### config.mk
export PLATFORM = ihp-sg13g2
export DESIGN_NAME = des_ahb_slave_fifo
export DESIGN_NICKNAME = d
export VERILOG_FILES = /design/src/rtl/des_pkg.sv /design/src/rtl/des_sync_fifo.sv /design/src/rtl/des_ahb_slave_fifo.sv
export SDC_FILE = /design/constraint.sdc
export NUM_CORES = 1
export LEC_CHECK = 0
export ABC_AREA = 1
export BUFFER_PORTS_ARGS = -buffer_cell sg13g2_buf_2
export CAP_MARGIN = 25
export CORE_ASPECT_RATIO = 1.5
export CORE_MARGIN = 24
export CORE_UTILIZATION = 45
export DETAILED_ROUTE_END_ITERATION = 10
export GPL_ROUTABILITY_DRIVEN = 1
export PLACE_DENSITY = 0.66
export SYNTH_ARGS = -nofsm -noshare
export SYNTH_HDL_FRONTEND = slang
export SYNTH_SLANG_ARGS = --single-unit
### constraint.sdc
create_clock -name HCLK -period 6.2 [get_ports HCLK]
set_input_delay 0.31 -clock HCLK [delete_from_list [all_inputs] [get_ports HCLK]]
set_output_delay 0.31 -clock HCLK [all_outputs]
set_load 0.01 [all_outputs]
### src/rtl/des_pkg.sv
// Shared constants for the 3DES AHB-Lite slave: register map, bus encodings
// and the data-phase state enum.
package des_pkg;

  localparam logic [2:0] REG_CTRL = 3'd0;
  localparam logic [2:0] REG_KEY1 = 3'd1;
  localparam logic [2:0] REG_KEY2 = 3'd2;
  localparam logic [2:0] REG_KEY3 = 3'd3;
  localparam logic [2:0] REG_DATA = 3'd4;
  localparam logic [2:0] REG_STAT = 3'd5;

  localparam logic [1:0] HTRANS_IDLE   = 2'b00;
  localparam logic [1:0] HTRANS_BUSY   = 2'b01;
  localparam logic [1:0] HTRANS_NONSEQ = 2'b10;
  localparam logic [1:0] HTRANS_SEQ    = 2'b11;

  localparam logic [2:0] HSIZE_64 = 3'b011;

  typedef enum logic [2:0] {
    IDLE,
    WRITE,
    READ,
    STALL,
    ERR1,
    ERR2
  } bus_phase_e;

endpackage

### src/rtl/des_sync_fifo.sv
// Synchronous FIFO with log2(DEPTH)+1 bit pointers; a push on a full FIFO is
// accepted when a pop happens in the same cycle.
module des_sync_fifo #(
  parameter int WIDTH = 64,
  parameter int DEPTH = 4
) (
  input  logic                   clk,
  input  logic                   rst,
  input  logic                   push,
  input  logic [WIDTH-1:0]       push_data,
  input  logic                   pop,
  output logic [WIDTH-1:0]       pop_data,
  output logic                   full,
  output logic                   empty,
  output logic [$clog2(DEPTH):0] count
);

  localparam int AW = $clog2(DEPTH);
  localparam logic [AW:0] PTR_INC = 1;

  logic [AW:0]      wr_ptr_q, wr_ptr_d;
  logic [AW:0]      rd_ptr_q, rd_ptr_d;
  logic [WIDTH-1:0] mem_q [DEPTH];
  logic             do_push, do_pop;

  assign empty    = (wr_ptr_q == rd_ptr_q);
  assign full     = (wr_ptr_q[AW] != rd_ptr_q[AW]) && (wr_ptr_q[AW-1:0] == rd_ptr_q[AW-1:0]);
  assign count    = wr_ptr_q - rd_ptr_q;
  assign pop_data = mem_q[rd_ptr_q[AW-1:0]];
  assign do_pop   = pop && !empty;
  assign do_push  = push && (!full || do_pop);

  always_comb begin
    wr_ptr_d = wr_ptr_q;
    rd_ptr_d = rd_ptr_q;
    if (do_push) wr_ptr_d = wr_ptr_q + PTR_INC;
    if (do_pop)  rd_ptr_d = rd_ptr_q + PTR_INC;
  end

  always_ff @(posedge clk or posedge rst) begin
    if (rst) begin
      wr_ptr_q <= '0;
      rd_ptr_q <= '0;
    end else begin
      wr_ptr_q <= wr_ptr_d;
      rd_ptr_q <= rd_ptr_d;
    end
  end

  // Storage needs no reset: reset empties the FIFO through the pointers.
  always_ff @(posedge clk) begin
    if (do_push) mem_q[wr_ptr_q[AW-1:0]] <= push_data;
  end

endmodule

### src/rtl/des_ahb_slave_fifo.sv
// AHB-Lite slave front-end for the 3DES core: mode/key registers, input and
// output chunk FIFOs, status register. DES_READ_TIMEOUT_EN enables the read timeout and irq.
module des_ahb_slave_fifo
  import des_pkg::*;
#(
  parameter int ADDR_W    = 32,
  parameter int DATA_W    = 64,
  parameter int IN_DEPTH  = 4,
  parameter int OUT_DEPTH = 4,
  parameter int WAIT_MAX  = 16
) (
  input  logic              HCLK,
  input  logic              HRESET,
  input  logic              HSEL,
  input  logic [ADDR_W-1:0] HADDR,
  input  logic [1:0]        HTRANS,
  input  logic              HWRITE,
  input  logic [2:0]        HSIZE,
  input  logic [DATA_W-1:0] HWDATA,
  input  logic              HREADY,
  output logic              HREADYOUT,
  output logic              HRESP,
  output logic [DATA_W-1:0] HRDATA,
  output logic              core_in_valid,
  input  logic              core_in_ready,
  output logic [DATA_W-1:0] core_in_data,
  output logic              core_enc_dec,
  output logic [63:0]       core_key1,
  output logic [63:0]       core_key2,
  output logic [63:0]       core_key3,
  input  logic              core_busy,
  input  logic              core_out_valid,
  output logic              core_out_ready,
  input  logic [DATA_W-1:0] core_out_data,
  output logic              irq
);

  localparam int IN_CW  = $clog2(IN_DEPTH) + 1;
  localparam int OUT_CW = $clog2(OUT_DEPTH) + 1;
  localparam int STAT_W = OUT_CW + IN_CW + 1;

  bus_phase_e        phase_q, phase_d, phase_hold;
  logic [2:0]        reg_q, reg_d;
  logic [DATA_W-1:0] wdata_q, wdata_d;
  logic              mode_q, mode_d;
  logic [63:0]       key1_q, key1_d, key2_q, key2_d, key3_q, key3_d;

  logic              in_full, in_empty, in_push;
  logic [IN_CW-1:0]  in_count;
  logic              out_full, out_empty, out_push, out_pop;
  logic [OUT_CW-1:0] out_count;
  logic [DATA_W-1:0] out_head;

  logic              addr_valid, cfg_idle, bypass, done, rsp_err;
  logic [DATA_W-1:0] wdata, rdata;
  logic [STAT_W-1:0] stat;

`ifdef DES_READ_TIMEOUT_EN
  localparam int WCNT_W = $clog2(WAIT_MAX + 1);
  localparam logic [WCNT_W-1:0] WAIT_LAST = WCNT_W'(WAIT_MAX - 1);
  localparam logic [WCNT_W-1:0] WAIT_INC  = 1;
  logic [WCNT_W-1:0] wait_cnt_q, wait_cnt_d;
`else
  logic unused_wait_max;
  assign unused_wait_max = (WAIT_MAX != 0);
`endif

  logic unused_addr;
  assign unused_addr = ^{HADDR[ADDR_W-1:13], HADDR[9:0]};

  assign addr_valid     = HSEL && HREADY && (HTRANS == HTRANS_NONSEQ || HTRANS == HTRANS_SEQ);
  assign wdata          = (phase_q == STALL) ? wdata_q : HWDATA;
  assign core_in_valid  = !in_empty;
  assign core_out_ready = !out_full;
  assign cfg_idle       = !core_busy && in_empty && out_empty && !core_in_valid;
  assign out_push       = core_out_valid && !bypass;
  assign stat           = {out_count, in_count, core_busy};

  assign HREADYOUT    = done;
  assign HRESP        = rsp_err;
  assign HRDATA       = rdata;
  assign core_enc_dec = mode_q;
  assign core_key1    = key1_q;
  assign core_key2    = key2_q;
  assign core_key3    = key3_q;

  // Data-phase response and side effects; kept free of HREADY so that an
  // interconnect feeding HREADYOUT back into HREADY forms no loop.
  always_comb begin
    done       = 1'b1;
    rsp_err    = 1'b0;
    rdata      = '0;
    in_push    = 1'b0;
    out_pop    = 1'b0;
    bypass     = 1'b0;
    phase_hold = phase_q;
    wdata_d    = wdata_q;
    mode_d     = mode_q;
    key1_d     = key1_q;
    key2_d     = key2_q;
    key3_d     = key3_q;
`ifdef DES_READ_TIMEOUT_EN
    wait_cnt_d = '0;
`endif
    case (phase_q)
      WRITE, STALL: begin
        case (reg_q)
          REG_CTRL: if (cfg_idle) mode_d = wdata[0];        else done = 1'b0;
          REG_KEY1: if (cfg_idle) key1_d = wdata[63:0];     else done = 1'b0;
          REG_KEY2: if (cfg_idle) key2_d = wdata[63:0];     else done = 1'b0;
          REG_KEY3: if (cfg_idle) key3_d = wdata[63:0];     else done = 1'b0;
          REG_DATA: if (!in_full || core_in_ready) in_push = 1'b1; else done = 1'b0;
          default: ;
        endcase
        if (!done) begin
          phase_hold = STALL;
          wdata_d    = wdata;
        end
      end
      READ: begin
        case (reg_q)
          REG_CTRL: begin
            if (!out_empty) begin
              rdata   = out_head;
              out_pop = 1'b1;
            end else if (core_out_valid) begin
              rdata  = core_out_data;
              bypass = 1'b1;
            end else begin
              done = 1'b0;
`ifdef DES_READ_TIMEOUT_EN
              wait_cnt_d = wait_cnt_q + WAIT_INC;
              if (wait_cnt_q == WAIT_LAST) phase_hold = ERR1;
`endif
            end
          end
          REG_STAT: rdata = DATA_W'(stat);
          default: ;
        endcase
      end
      ERR1: begin
        done       = 1'b0;
        rsp_err    = 1'b1;
        phase_hold = ERR2;
      end
      ERR2: rsp_err = 1'b1;
      default: ;
    endcase
  end

  always_comb begin
    phase_d = phase_hold;
    reg_d   = reg_q;
    if (done) begin
      phase_d = IDLE;
      if (addr_valid) begin
        reg_d = HADDR[12:10];
        if (HSIZE != HSIZE_64) phase_d = ERR1;
        else if (HWRITE)       phase_d = WRITE;
        else                   phase_d = READ;
      end
    end
  end

  always_ff @(posedge HCLK or posedge HRESET) begin
    if (HRESET) begin
      phase_q    <= IDLE;
      reg_q      <= '0;
      wdata_q    <= '0;
      mode_q     <= 1'b0;
      key1_q     <= '0;
      key2_q     <= '0;
      key3_q     <= '0;
`ifdef DES_READ_TIMEOUT_EN
      wait_cnt_q <= '0;
`endif
    end else begin
      phase_q    <= phase_d;
      reg_q      <= reg_d;
      wdata_q    <= wdata_d;
      mode_q     <= mode_d;
      key1_q     <= key1_d;
      key2_q     <= key2_d;
      key3_q     <= key3_d;
`ifdef DES_READ_TIMEOUT_EN
      wait_cnt_q <= wait_cnt_d;
`endif
    end
  end

`ifdef DES_READ_TIMEOUT_EN
  assign irq = !out_empty;
`else
  assign irq = 1'b0;
`endif

  des_sync_fifo #(
    .WIDTH(DATA_W),
    .DEPTH(IN_DEPTH)
  ) u_in_fifo (
    .clk      (HCLK),
    .rst      (HRESET),
    .push     (in_push),
    .push_data(wdata),
    .pop      (core_in_ready),
    .pop_data (core_in_data),
    .full     (in_full),
    .empty    (in_empty),
    .count    (in_count)
  );

  des_sync_fifo #(
    .WIDTH(DATA_W),
    .DEPTH(OUT_DEPTH)
  ) u_out_fifo (
    .clk      (HCLK),
    .rst      (HRESET),
    .push     (out_push),
    .push_data(core_out_data),
    .pop      (out_pop),
    .pop_data (out_head),
    .full     (out_full),
    .empty    (out_empty),
    .count    (out_count)
  );

endmodule
# ---- Yosys cells after proc, flatten, opt, wreduce, memory -nomap -nowiden
# Memory sizes are Yosys's and may differ from the RTL's.
# Index checks and enable logic that the tools add are counted.
dict set report classes {
  n_addsub 6
  eq_ne 20
  muxes 32
  bitwise 1
  reduce_logical 34
}
# cell count
set ops {}
lappend ops {{$mux 64} 4}
lappend ops {{$pmux 64 s2} 1}
lappend ops {{$mux 1} 19}
lappend ops {{$add 3x1->3 const B} 4}
lappend ops {{$eq 3x2->1 const B} 4}
lappend ops {{$eq 3x3->1 const B} 4}
lappend ops {{$logic_and 1x1->1} 12}
lappend ops {{$mux 3} 4}
lappend ops {{$reduce_and 3->1} 4}
lappend ops {{$eq 3x1->1 const B} 2}
lappend ops {{$eq 3x3->1} 2}
lappend ops {{$logic_not 1->1} 6}
lappend ops {{$pmux 3 s2} 1}
lappend ops {{$reduce_and 2->1} 3}
lappend ops {{$sub 3x3->3} 2}
lappend ops {{$eq 2x2->1} 2}
lappend ops {{$eq 2x2->1 const B} 2}
lappend ops {{$logic_or 1x1->1} 4}
lappend ops {{$reduce_or 2->1} 2}
lappend ops {{$reduce_or 4->1} 1}
lappend ops {{$logic_not 3->1} 1}
lappend ops {{$ne 3x2->1 const B} 1}
lappend ops {{$ne 3x3->1 const B} 1}
lappend ops {{$pmux 1 s3} 1}
lappend ops {{5 further kinds} 6}
dict set report totals {
  register_bits 275
  ramBits 512
  inputBits 173
  output_inout_bits 326
  wordCells 106
  n_memories 2
}
# name words width rd rd_ports_with_merged_regs wr line_no
set mem_list {}
lappend mem_list {u_in_fifo.mem_q 4 64 1 0 1 des_sync_fifo.sv:23} ;# logic [WIDTH-1:0] mem_q [DEPTH];
lappend mem_list {u_out_fifo.mem_q 4 64 1 0 1 des_sync_fifo.sv:23}

# ---- Logic depth before layout (Yosys ltp)
# Gate-level depths: netlist (run 1).
dict set report logic_depth {
  word_depth 10
  depth_mapped 16
  mapped_depth_nobuf 11
}

# ---- Modules after synthesis
# Synthesis (run 1) repeated with hierarchy kept, for this count alone.
dict set report unflattened {
  cells_unflattened 4539
  hier_area_um2 76156.3
}
# module n_inst cells_each area_each_um2 seq_area_each_um2
set modules_own_cells {}
lappend modules_own_cells {des_sync_fifo 2 1482 26268.3 12835.1}
lappend modules_own_cells {des_ahb_slave_fifo 1 1575 23619.7 12884.1}

# ---- Least setup slack after synthesis (run 1)
# Ideal clock, no wire load.
dict set report synth_path {
  path_kind {register to output}
  start {register phase_q[1]}
  end {output HRDATA[43]}
  arrival_ns 1.123
  required_time_ns 5.890
  setup_slack_ns 4.767
  stages_incl_launch_ff 13
  path_buffers 4
  path_cell_list {dfrbpq_1 buf_8 inv_2 nor3_2 inv_4 nor2_2 inv_2 nor2_1 nand2_1 buf_1 buf_2 buf_2 o21ai_1}
}
dict set report synth_via {
  elab_chain_len 2
}
# item line_no
set synth_lines {}
lappend synth_lines {{start, declared} des_ahb_slave_fifo.sv:42} ;# bus_phase_e phase_q, phase_d, phase_hold;
lappend synth_lines {{start signal, assigned} des_ahb_slave_fifo.sv:178} ;# phase_q <= phase_d;
lappend synth_lines {{$eq 3x2->1} des_ahb_slave_fifo.sv:105} ;# case (phase_q)
lappend synth_lines {{$mux 64} des_ahb_slave_fifo.sv:105}
lappend synth_lines {{end, declared} des_ahb_slave_fifo.sv:23} ;# output logic [DATA_W-1:0] HRDATA,
# Every way passes these cells.

# ---- Worst setup path in the final report (run 1)
dict set report layout_path {
  start {register u_out_fifo.rd_ptr_q[1]}
  end {output HRDATA[37]}
}
dict set report layout_via {
  elab_chain_len 4
}
# item line_no
set layout_lines {}
lappend layout_lines {{start, declared} des_sync_fifo.sv:22} ;# logic [AW:0] rd_ptr_q, rd_ptr_d;
lappend layout_lines {{start signal, assigned} des_sync_fifo.sv:46} ;# rd_ptr_q <= rd_ptr_d;
lappend layout_lines {{$mem_v2 4x64 or $eq 3x3->1 (tied branches)} n/a}
lappend layout_lines {{$mux 64 *} des_ahb_slave_fifo.sv:123} ;# if (!out_empty) begin
lappend layout_lines {{$pmux 64 s2 *} des_ahb_slave_fifo.sv:121} ;# case (reg_q)
lappend layout_lines {{$mux 64 *} des_ahb_slave_fifo.sv:105}
# Every way passes the cells marked *; elsewhere a longest branch is shown, timed or not.

==> flow_results.org, run 1 <==
** Global routing
- Grt ovf :: 0
- Largest net degree at the start of global routing :: 17
- The via count of the first global-routing pass is 29356.
- In the global route stage, overall resource usage came out at 9.32%.
- The initial antenna violation count is 0.
- First-pass GRT wire length :: 208 mm

** Logic synthesis
- Fraction of post-synthesis cell area in the top cell type by area :: 57.2%
- In this run, distinct cell masters in the synthesized netlist total 35.
- Ranked by total cell area, the synthesized netlist is headed by dfrbpq_1 57%, o21ai_1 7.8%, nand2_1 6.9%, a21oi_1 4.4%, nor2_1 3.6%.
- Sequential fraction of the synthesis area :: 57.2%
- After synthesis the cells add up to 67500 µm².
- For this run, the number of Yosys warnings is 1.
- Register bit count reported by yosys :: 787
- Mean cell area of the mapped netlist :: 17.2 µm²
- dfrbpq_1 takes more of the synthesized area than any other cell.
- Synthesis produced 3931 cells.

** Setup path
- Among all stages on the critical path, the largest delay is contributed by nor2_1.
- CP bufs+invs :: 7
- STA classifies the critical path startpoint as a register.
- CP Cell Sequence :: inv_1 > nor2_1 > buf_1 > buf_1 > buf_1 > buf_1 > buf_1 > a22oi_1 > a21o_1 > o21ai_1 > buf_2
- The largest single stage delay on the critical path is 0.40 ns.
- Cell count of the worst reg-to-reg path :: 15
- The worst register-to-register path has a setup slack of 3.32 ns.
- End of the worst register-to-register path :: u_out_fifo.mem_q[3][63]
- Of all nets on the critical path, the largest fanout is 8.
- Data on the critical path is required at its endpoint by 5.89 ns.
- At the worst endpoint, the arrival time is 2.68 ns.
- STA classifies the critical path endpoint as an output pin.
- Critical path start-end classification :: register to output pin
- Beginning of the critical path :: u_out_fifo.rd_ptr_q[1]
- Dominant cell type by count on the critical path :: buf_1
- In this run the critical register-to-register path is launched from phase_q[1].
- The kind of cell with the highest combined delay along the critical path is buffers and inverters.

** Hold path
- Along the worst hold path, the cell count comes to 3.
- The startpoint identified for the worst hold timing path is core_out_data[7].
- In this run the worst hold path is classified as input pin to register.
- End point of the worst hold path :: u_out_fifo.mem_q[3][7]

** Die
- DIE AREA :: 190000 µm²
- Starting utilization of the core area :: 45.6%
- The flow inserted 0 tap cells.
- After floorplanning, the core was divided into 124 placement rows.
- In this run the count of I/O pins placed on the die edge is 499.
- In this run the horizontal extent of the chip is 364 µm.
- In this run the standard cell core region covers 148000 µm².
- The die is 522 µm tall.

** Clock tree
- Clock latency on the worst-skew pair :: 0.36 ns
- Num Clock Sinks :: 787
- Max Root-Sink Buffers :: 3
- Number of H-tree branching levels :: 4
- TritonCTS built the clock tree.
- CTS Buf Count :: 116
- The tree is rooted in a buf_16.
- Clock slew seen by the registers of the worst setup and hold paths :: 0.03 ns

** Detailed routing
- TritonRoute pass-1 iters :: 5
- Dividing the detail-routed via count by the number of cells gives 5.54.
- Wire segments on Metal4 add up to 2.30 mm in the final route.
- The detailed router put a total of 72.6 mm of wire on Metal2.
- WL/cell :: 26.9 µm
- In the detailed route, the total length drawn on Metal3 is 64.2 mm.
- Highest metal layer with signal wires :: Metal4
- Antenna-violating nets left :: 0
- Routed Wire Length :: 139 mm
- The routed layout has 28642 vias.
- For this run, design rule violations remaining after detail routing come to 0.
- After the first detailed-routing iteration, the DRC count stood at 1273.

** Power
- Static Leakage :: 4750 nW
- VDD sags by at most 7.39 mV.
- For this design the ratio of total power to cell area is 238 nW/µm².

** Layout
- Relative to the synthesized area, the layout overhead comes to 17.8%.
- Number of fill cells in the layout :: 8238
- Core utilization of the finished layout :: 53.7%
- In the final layout, the share of cells above drive strength 1 is 15.1%.
- 0 antenna diodes ended up in the layout.
- Post-layout nets :: 5329

** STA
- Pins over their fanout limit :: 1
- Unrepaired setup endpoints after global routing :: no
- Subtracting the final worst setup slack from the clock period gives 2.99 ns.
- Crit share post-route :: 48.3%
- Fmax :: 334 MHz
- For the final routed database, the setup TNS stands at 0 ns.
- Worst Skew :: 0.00923 ns
- Remaining max-slew budget at the tightest pin :: 76.1%
- Final setup violation count :: 0
- Tightest Pin Transition :: 0.600 ns
- Final-report hold violation count :: 0
- Pins over their slew limit :: 0

** Outcome
- Failing checks :: fanout limit
- Outcome :: complete, but fails checks

** Flow run
- Total of max-cap violations :: 0

** Place
- The count of buffers added on input and output ports is 467.
- Summed over all nets, the half-perimeter wirelength after detailed placement is 111 mm.
- Gpl congestion :: 0.564
-- synthesized netlist by cell type (all sizes together) --
library cell,count
nand4,2
a22oi,128
dfrbpq,787
a21oi,393
nand2,745
o21ai,582
and3,2
buf,292
nor3,12
or2,1
tielo,1
xor2,5
a21o,58
nor2b,4
nor4,1
nand2b,126
tiehi,1
and2,3
xnor2,9
a221oi,3
nor2,339
nand3,79
nand3b,3
inv,355
-- final cells by class --
cell class / count / area, µm² / area share (%)
Sequential cell: 787 / 38600 / 48.5
Tie cell: 513 / 3720 / 4.69
Inverter: 355 / 1950 / 2.45
Timing Repair Buffer: 888 / 7330 / 9.23
Multi-Input combinational cell: 2495 / 22000 / 27.7
Clock buffer: 130 / 5900 / 7.42
-- worst reg2reg max path, delay by kind of cell, from the launching register on --
family,cells,stage delay [ns]
and+or+nand+nor,6,1.00
DFF,1,0.21
buffers and inverters,8,1.43
AOI/OAI and AO/OA,1,0.13
-- cell families after synthesis --
kind of cell | synth area share (%)
buffers and inverters | 10.2
other | 0.0215
AO/OA/AOI/OAI | 16.8
XOR/XNOR | 0.301
flip-flops | 57.2
AND/OR/NAND/NOR | 15.5
-- registers in the layout, summed over array words and instances (netlist names) --
register and cells:
u_in_fifo.wr_ptr_q 3, u_in_fifo.mem_q 256, core_key1 64, u_out_fifo.rd_ptr_q 3, u_out_fifo.wr_ptr_q 3, wdata_q 64, core_key2 64, core_enc_dec 1
core_key3 64, u_in_fifo.rd_ptr_q 3, phase_q 3, reg_q 3, u_out_fifo.mem_q 256
-- metal layers --
layer | vias up | global-route usage (%)
Metal1 | 15424 | -
Metal2 | 12870 | 22.1
Metal3 | 348 | 15.7
Metal4 | 0 | 0.0923
Metal5 | - | 0
-- where the power goes --
part	internal, mW	total, mW	switching [mW]
clock network	3.04	4.57	1.53
registers	9.51	10.1	0.576
logic	1.59	4.25	2.66
-- stage by stage --
stage	worst slack (ns)	hold slack, ns	power (mW)	cell area, µm²	instances
2_1_floorplan	1.04	0.264	13.2	71200	4442
3_3_place_gp	3.34	0.275	14.3	73500	5034
3_5_place_dp	3.30	0.279	14.4	73500	5034
4_1_cts	3.14	0.0326	19.0	79400	5164
5_1_grt	2.83	0.000431	19.8	79500	5168
6_report	3.21	0.121	18.9	79500	5168
-- cell usage in the layout (no fill, tap or decap), drive strengths merged --
cell type       n
buf          1014
dfrbpq        787
nand2         745
o21ai         582
tiehi         512
a21oi         393
inv           355
nor2          339
a22oi         128
nand2b        126
nand3          79
a21o           58
nor3           12
xnor2           9
xor2            5
nor2b           4
dlygate4sd3     4
and2            3
nand3b          3
a221oi          3
and3            2
nand4           2
nor4            1
or2             1
tielo           1
-- repair_timing --
item                                   4_1_cts  5_1_grt
setup endpoints to repair                    0        0
setup buffers                                0        0
endpoints found under the hold margin        0        4
hold buffers                                 0        4
resized for setup                            0        0
-- how the worst max path moves through the flow --
stage,to,slack (ns),cells after the start
after floorplan,core_enc_dec,1.04,1
after global placement,u_out_fifo.mem_q[3][8],3.34,15
after detailed placement,u_out_fifo.mem_q[3][15],3.30,15
after CTS,HRDATA[42],3.14,11
after global routing,HRDATA[42],2.83,11
final,HRDATA[37],3.21,11
No activity file was read; power rests on OpenSTA's default activity.
==> run 2: changes to the inputs <==
Settings changed: ABC_AREA 1 to 0, PLACE_DENSITY 0.66 to 0.67.
Clock period 6.2 ns to 2.8 ns, I/O delays scaled along.
==> flow_results.org, run 2 <==
** Logic synthesis
- Among all flip-flop cells after synthesis, the most frequent one is dfrbpq_1.
- Fraction of post-synthesis cell area in the top cell type by area :: 60.0%
- Library cells used by synthesis :: 35
- After synthesis, the mean cell area works out to 21.6 µm².
- Summed over all instances, the cell type with the most area after synthesis is dfrbpq_1.
- By instance count, the leading cell after synthesis is dfrbpq_1.
- By area the synthesized netlist is led by dfrbpq_1 60%, mux4_1 7.6%, mux2_1 7.3%, a21oi_1 4.6%, o21ai_1 3.8%.
- Most used standard cells in the synthesized netlist :: 787 x dfrbpq_1, 325 x a21oi_1, 273 x nand2_1, 268 x o21ai_1, 259 x mux2_1
- Summing the sequential cell areas from Yosys gives 60.0% of the chip area.
- The synthesized design contains 787 register bits.
- Number of synthesis warnings :: 1
- Number of instances in the synthesized netlist :: 2979
- The cell area that synthesis handed to floorplanning was 64200 µm².

** Setup path
- The critical path in this run is classified as register to output pin.
- STA classifies the critical path endpoint as an output pin.
- Dominant cell type by count on the critical path :: buf_1
- The signal on the critical path passes through buf_1 > buf_1 > buf_1 > buf_1 > buf_1 > mux4_1 > a22oi_1 > inv_1 > buf_2.
- CP bufs+invs :: 7
- Kind of launch point of the worst setup path :: register
- Startpoint of the worst-slack reg-to-reg timing path :: u_out_fifo.rd_ptr_q[0]
- Cell count of the worst reg-to-reg path :: 8
- End of the worst register-to-register path :: wdata_q[51]
- At the worst endpoint, the required time is 2.66 ns.
- Delay of the slowest cell on the worst path :: 0.31 ns
- For this design, the slowest cell found on the critical path is buf_1.
- Crit path arrival time :: 2.39 ns
- Top delay family on crit path :: buffers and inverters
- For flop-to-flop paths, the worst setup slack is 0.56 ns.
- Largest fanout of any net on the critical path :: 8

** Clock tree
- Number of H-tree branching levels :: 4
- CTS Buf Count :: 116
- Num Clock Sinks :: 787
- The clock reaches the later pin of the worst-skew pair after 0.36 ns.
- Library cell used as clock root buffer :: buf_16
- Max Root-Sink Buffers :: 3
- Clock slew seen by the registers of the worst setup and hold paths :: 0.03 ns
- CTS tree :: built
- After clock tree synthesis, the setup repair step added 0 buffers.

** STA
- Unrepaired setup endpoints after global routing :: no
- Final setup violation count :: 0
- The max-slew violation count came to 0.
- For this run, the top clock speed supported by timing is 395 MHz.
- Tightest Pin Transition :: 0.633 ns
- The max-fanout violation count came to 1.
- Hold is met by 0.0744 ns.
- The worst path in the final design needs a cycle of 2.53 ns, including I/O delays and setup.
- Crit share post-route :: 90.5%
- The final hold violation count came to 0.
- In this run the tightest slew margin relative to its limit is 74.8%.
- Worst Skew :: 0.0153 ns
- After routing, the total negative slack on setup checks comes to 0 ns.

** Outcome
- The checks that failed: fanout limit.
- Outcome :: complete, but fails checks

** Hold path
- End point of the worst hold path :: reg_q[2]
- The path class of the tightest hold or removal check is input pin to register.
- The worst hold path was traced through 4 stages.
- The worst hold path begins at HADDR[12].

** Die
- Starting utilization of the core area :: 45.6%
- After floorplanning, the core was sized to cover 141000 µm².
- The die is 511 µm tall.
- Number of rows in the core area :: 121
- TAP cells :: 0
- DIE AREA :: 182000 µm²
- From left edge to right edge, the die measures 357 µm.
- Pin placement for this block handled 499 I/O pins.

** Layout
- Number of fill cells in the layout :: 7258
- Area Growth Syn to Fin :: 22.1%
- Post-layout nets :: 4344
- Of the cells placed in the final design, the portion with a size suffix greater than 1 is 15.3%.
- The library cell used most frequently in the layout, excluding fill and tap cells, is dfrbpq_1.
- Finished Layout Cells :: 4183
- Commonest cells after routing, fill and taps aside :: 787 x dfrbpq_1, 512 x tiehi, 497 x buf_2
- 0 antenna diodes ended up in the layout.
- With fillers left out, the area of the finished cells amounts to 78400 µm².
- Multi-input gate area :: 21600 µm²
- In the final layout, flip-flops and latches occupy 38600 µm².

** Global routing
- Total GRT Usage :: 9.81%
- Via count of the first global-routing pass :: 26332
- GR peak layer :: Metal2
- Largest net degree at the start of global routing :: 17
- The first global-routing pass estimated 205 mm of wire.
- Global routing finished with a remaining overflow of 0.
- Initial antenna violation count :: 0
- In the global route stage, Metal4 resource usage came out at 0.208%.
- Global routing consumed, on the Metal3 layer, 16.1% of the routing resources.
- In the global route stage, Metal2 resource usage came out at 23.6%.

** Power
- Peak supply drop :: 7.64 mV
- For this design the ratio of total power to cell area is 515 nW/µm².
- Summed over all cells, the static leakage comes to 4470 nW.
- Total power for the finished layout comes to 40.4 mW.

** Detailed routing
- For this run, design rule violations remaining after detail routing come to 0.
- Vias per std cell :: 5.93
- Antenna-violating nets left :: 0
- Metal4 Wirelength :: 2.81 mm
- TritonRoute pass-1 iters :: 5
- The final layout contains routed wiring with a total length of 139 mm.
- WL/cell :: 33.3 µm
- Metal2 wire length :: 73.2 mm
- Vias after detailed routing :: 24797
- In this run, the number of DRC markers left after iteration 0 of detailed routing was 1122.
- Summed over all nets, wire length on Metal3 after detailed routing comes to 63.4 mm.

** Flow run
- Total of max-cap violations :: 0

** Place
- Detailed placement finished with a half-perimeter wire length of 109 mm.
- Once placement finished, the instance area stood at 71400 µm².
- Buffers placed on the I/O ports in this run total 467.
- At the end of routability-driven placement, the weighted congestion stood at 0.617.
- In this run, placement finished with an instance count of 3986.
run 2: cell count changes after synthesis, moves of 63 or more:
cell      previous run  this run
nand2_1            644       273
o21ai_1            582       268
inv_1              349        73
mux2_1               0       259
nor2_1             336       203
mux4_1               0       128
nand2b_1           126        10
buf_1               83       186
nand2_2            101         0
nand3_1             79        10
a22oi_1            128        62
and2_1               3        69
nor3_1               6        69
run 2: timing repair:
action | in CTS | in global routing
endpoints found under the setup margin | 0 | 1
hold endpoints to repair | 262 | 0
hold buffers | 67 | 0
resized for setup | 0 | 1
run 2: through the flow:
stage / utilization, % / setup slack, ns
2_1_floorplan: - / 0.105
4_1_cts: 55.6 / 0.137
5_1_grt: 55.6 / 0.00950
3_3_place_gp: 50.7 / 0.564
3_5_place_dp: 50.7 / 0.519
6_report: 55.6 / 0.266
run 2: per-layer routing:
| metal | vias up | part of all wire [%] |
|---|---|---|
| Metal5 | - | 0 |
| Metal3 | 338 | 45 |
| Metal4 | 2 | 2.0 |
| Metal2 | 11474 | 53 |
| Metal1 | 12983 | - |
run 2: cell families (layout without fill, tap and decap cells):
kind of cell	after synthesis	count (layout)	synth area share (%)
compound gates	663	663	9.59
xor+xnor	29	29	0.655
buf+inv	437	1130	6.41
flops	787	787	60.0
mux	387	387	14.9
other cells	2	513	0.0226
simple gates	674	674	8.40
run 2: cell type report:
type	count	area share (%)
Inverter	73	0.509
Multi-Input combinational cell	1753	27.5
Clock buffer	130	7.52
Timing Repair Buffer	927	10.6
Tie cell	513	4.75
Sequential cell	787	49.2
run 2: worst register-to-register path, stage delays in order, from the launching register on:
cell      delay, ns
dfrbpq_1       0.37
xor2_1         0.23
nor4_2         0.31
a21oi_1        0.36
buf_1          0.27
buf_1          0.20
buf_1          0.18
nor3_1         0.13
a21oi_1        0.05
run 2: worst max path at each step:
| stage | from | to | slack [ns] | cells after the start |
|---|---|---|---|---|
| 5_1_grt | u_out_fifo.rd_ptr_q[1] | HRDATA[16] | 0.01 | 9 |
| 3_3_place_gp | u_out_fifo.rd_ptr_q[0] | wdata_q[51] | 0.56 | 8 |
| 2_1_floorplan | HRESET | core_enc_dec | 0.10 | 1 |
| 3_5_place_dp | u_out_fifo.rd_ptr_q[0] | wdata_q[6] | 0.52 | 8 |
| 4_1_cts | u_out_fifo.rd_ptr_q[0] | HRDATA[16] | 0.14 | 8 |
| 6_report | u_out_fifo.rd_ptr_q[1] | HRDATA[16] | 0.27 | 9 |
run 2: where the power goes:
group / switching, mW / internal, mW
clock network: 3.36 / 6.73
logic: 3.95 / 4.91
registers: 1.26 / 20.2
total: 8.56 / 31.8
==> run 3: changes to the inputs <==
Settings changed: CORE_UTILIZATION 45 to 55, PLACE_DENSITY 0.67 to 0.79.
==> flow_results.org, run 3 (synthesis gave the netlist of run 2 again) <==
** Setup path
- Largest fanout of any net on the critical path :: 8
- Cell count of the worst reg-to-reg path :: 7
- In this run the critical register-to-register path is launched from u_out_fifo.rd_ptr_q[1].
- Data on the critical path arrives at its endpoint at 2.34 ns.
- Kind of launch point of the worst setup path :: register
- The worst setup path is captured at an output pin.
- For the worst setup path, the data required time is 2.66 ns.
- For flop-to-flop paths, the worst setup slack is 0.62 ns.
- The setup path with the least slack is of type register to output pin.
- The endpoint identified for the worst register-to-register timing path is wdata_q[7].
- Counting stages on the worst path, the most repeated cell is buf_1.
- The largest individual stage delay along the critical path comes from the cell buf_1.
- CP Cell Sequence :: buf_1 > buf_1 > buf_1 > buf_1 > mux4_1 > buf_2
- In this design, the stage delay of the slowest critical-path cell is 0.38 ns.

** STA
- At the pin with the least slew margin, the transition time is 0.672 ns.
- Subtracting the final worst setup slack from the clock period gives 2.48 ns.
- Pins over their slew limit :: 0
- Final-report hold violation count :: 0
- Setup violations remaining at the end of the flow were counted as 0.
- Setup TNS Final :: 0 ns
- In the post-route analysis, the smallest setup slack over all paths is 0.322 ns.
- Crit share post-route :: 88.5%
- Based on the critical path, the design can be clocked at up to 404 MHz.
- The worst pin sits at a relative slew slack of 73.2%.
- Pins over their fanout limit :: 1
- Between clock sinks in the finished design, the worst skew comes to 0.0137 ns.
- Final hold analysis gives a worst-case slack of 0.0941 ns.
- Setup repair after global routing left no endpoint under its margin.

** Layout
- Most common library cell in the layout ignoring fill and taps :: dfrbpq_1
- Post-layout nets :: 4334
- The number of antenna diodes in the final layout is 0.
- Commonest cells after routing, fill and taps aside :: 787 x dfrbpq_1, 512 x tiehi, 488 x buf_2
- The post-route netlist has 15.2% of its cells at a drive strength greater than 1.
- Compared with the post-synthesis result, the final layout area differs by 21.9%.
- Reg area :: 38600 µm²
- Counting the fill cells in the layout gives 4949.
- Summing all multi-input logic gate instances after layout gives 21600 µm².
- Once layout is complete, the cells apart from fillers number 4173.

** Global routing
- After global routing the overflow that remains totals 0.
- The via count of the first global-routing pass is 26100.
- The initial antenna violation count is 1.
- Entering global routing, the biggest net connects 17 pins.
- First-pass GRT wire length :: 203 mm
- Total GRT Usage :: 11.4%

** Detailed routing
- In the routed layout, each cell is associated on average with a via count of 6.12.
- Vias after detailed routing :: 25557
- The first detailed-routing pass ran for 5 iterations.
- Dividing the detail-routed wire length by the instance count gives 32.8 µm.
- The count of nets left with antenna violations once routing finished came out at 0.
- For this block, the routed nets add up to 137 mm of wire.
- The detailed router finished its first iteration with 1411 violations.
- # DRC :: 0

** Clock tree
- Buffers inserted to repair hold after CTS numbered 66.
- Num Clock Sinks :: 787
- Number of H-tree branching levels :: 4
- Library cell used as clock root buffer :: buf_16
- CTS resizes :: 0
- Clock latency on the worst-skew pair :: 0.35 ns
- Max Root-Sink Buffers :: 3
- TritonCTS built the clock tree.
- CTS Buf Count :: 116
- Clock-pin slew was measured on the worst setup and hold paths at 0.03 ns.
- Buffers added to address setup during post-CTS repair amount to 0.

** Outcome
- The checks that failed: fanout limit.
- The run finished, with violations left.

** Power
- Net switching is 21.4% of the power.
- Share of total power in sequential cells :: 53.1%
- Fraction of power consumed by the clock network :: 24.9%
- Switch Pwr :: 8.66 mW
- Fraction of power consumed by combinational cells :: 22.0%
- The worst-case IR drop observed on VDD is 16.8 mV.
- Power consumption :: 40.5 mW
- Power spread over the standard cell area amounts to 517 nW/µm².
- Summed over all cells, the static leakage comes to 2980 nW.
- Internal power contribution :: 31.8 mW

** Die
- DIE AREA :: 153000 µm²
- Starting utilization of the core area :: 55.4%
- Die extent in x :: 327 µm
- After floorplanning, the core was sized to cover 116000 µm².
- TAP cells :: 0
- Floorplan die height :: 467 µm
- I/O Pins :: 499
- After floorplanning, the core was divided into 110 placement rows.

** Place
- IO buf count :: 467
- Post-DP HPWL :: 104 mm
- Cell count after placement :: 3977
- Gpl congestion :: 0.611
- Pre-CTS setup slack :: 0.650 ns

** Hold path
- Hold crit path type :: input pin to register
- Instance count along the most critical hold path :: 4
- In this run the most critical hold path is launched from HADDR[12].
- The worst hold path terminates at reg_q[2].

** Flow run
- Across the run, the number of max-cap violations was 0.
run 3: stage by stage:
step / instance area [µm²] / utilization (%)
after CTS: 78300 / 67.6
after floorplan: 68000 / -
after detailed placement: 71400 / 61.6
after global routing: 78300 / 67.6
after global placement: 71400 / 61.6
final: 78300 / 67.6
run 3: power groups by stage:
stage | registers (mW) | logic, mW | clock network (mW)
6_report | 21.5 | 8.92 | 10.1
5_1_grt | 21.7 | 9.65 | 10.5
4_1_cts | 21.5 | 8.94 | 10.1
3_5_place_dp | 21.6 | 8.78 | 0
3_3_place_gp | 21.5 | 8.61 | 0
2_1_floorplan | 21.1 | 6.89 | 0
run 3: layer usage:
layer | vias to the layer above | GRT usage (%) | wire [µm]
Metal1 | 12937 | - | -
Metal4 | 6 | 0.0919 | 3730
Metal2 | 12027 | 28.9 | 72800
Metal3 | 587 | 17.9 | 60500
Metal5 | - | 0 | 49
run 3: worst max-delay path, delay by kind of cell, from the launching register on:
family / cells / cell delay (ns)
mux: 1 / 0.36
flops: 1 / 0.29
buf+inv: 5 / 1.34
run 3: final cells by class:
class                           instances  share of cell area [%]
Timing Repair Buffer                  917                    10.5
Sequential cell                       787                    49.2
Tie cell                              513                    4.75
Clock buffer                          130                    7.53
Inverter                               73                   0.509
Multi-Input combinational cell       1753                    27.5
run 3: how the worst max path moves through the flow:
stage	cells after the start	end	from	slack, ns
after floorplan	1	core_enc_dec	HRESET	0.10
after global placement	8	HRDATA[19]	u_out_fifo.rd_ptr_q[0]	0.66
after detailed placement	7	wdata_q[7]	u_out_fifo.rd_ptr_q[1]	0.65
after CTS	6	core_in_data[14]	u_in_fifo.rd_ptr_q[0]	0.24
after global routing	8	HRDATA[21]	reg_q[0]	0.08
final	6	core_in_data[14]	u_in_fifo.rd_ptr_q[0]	0.32
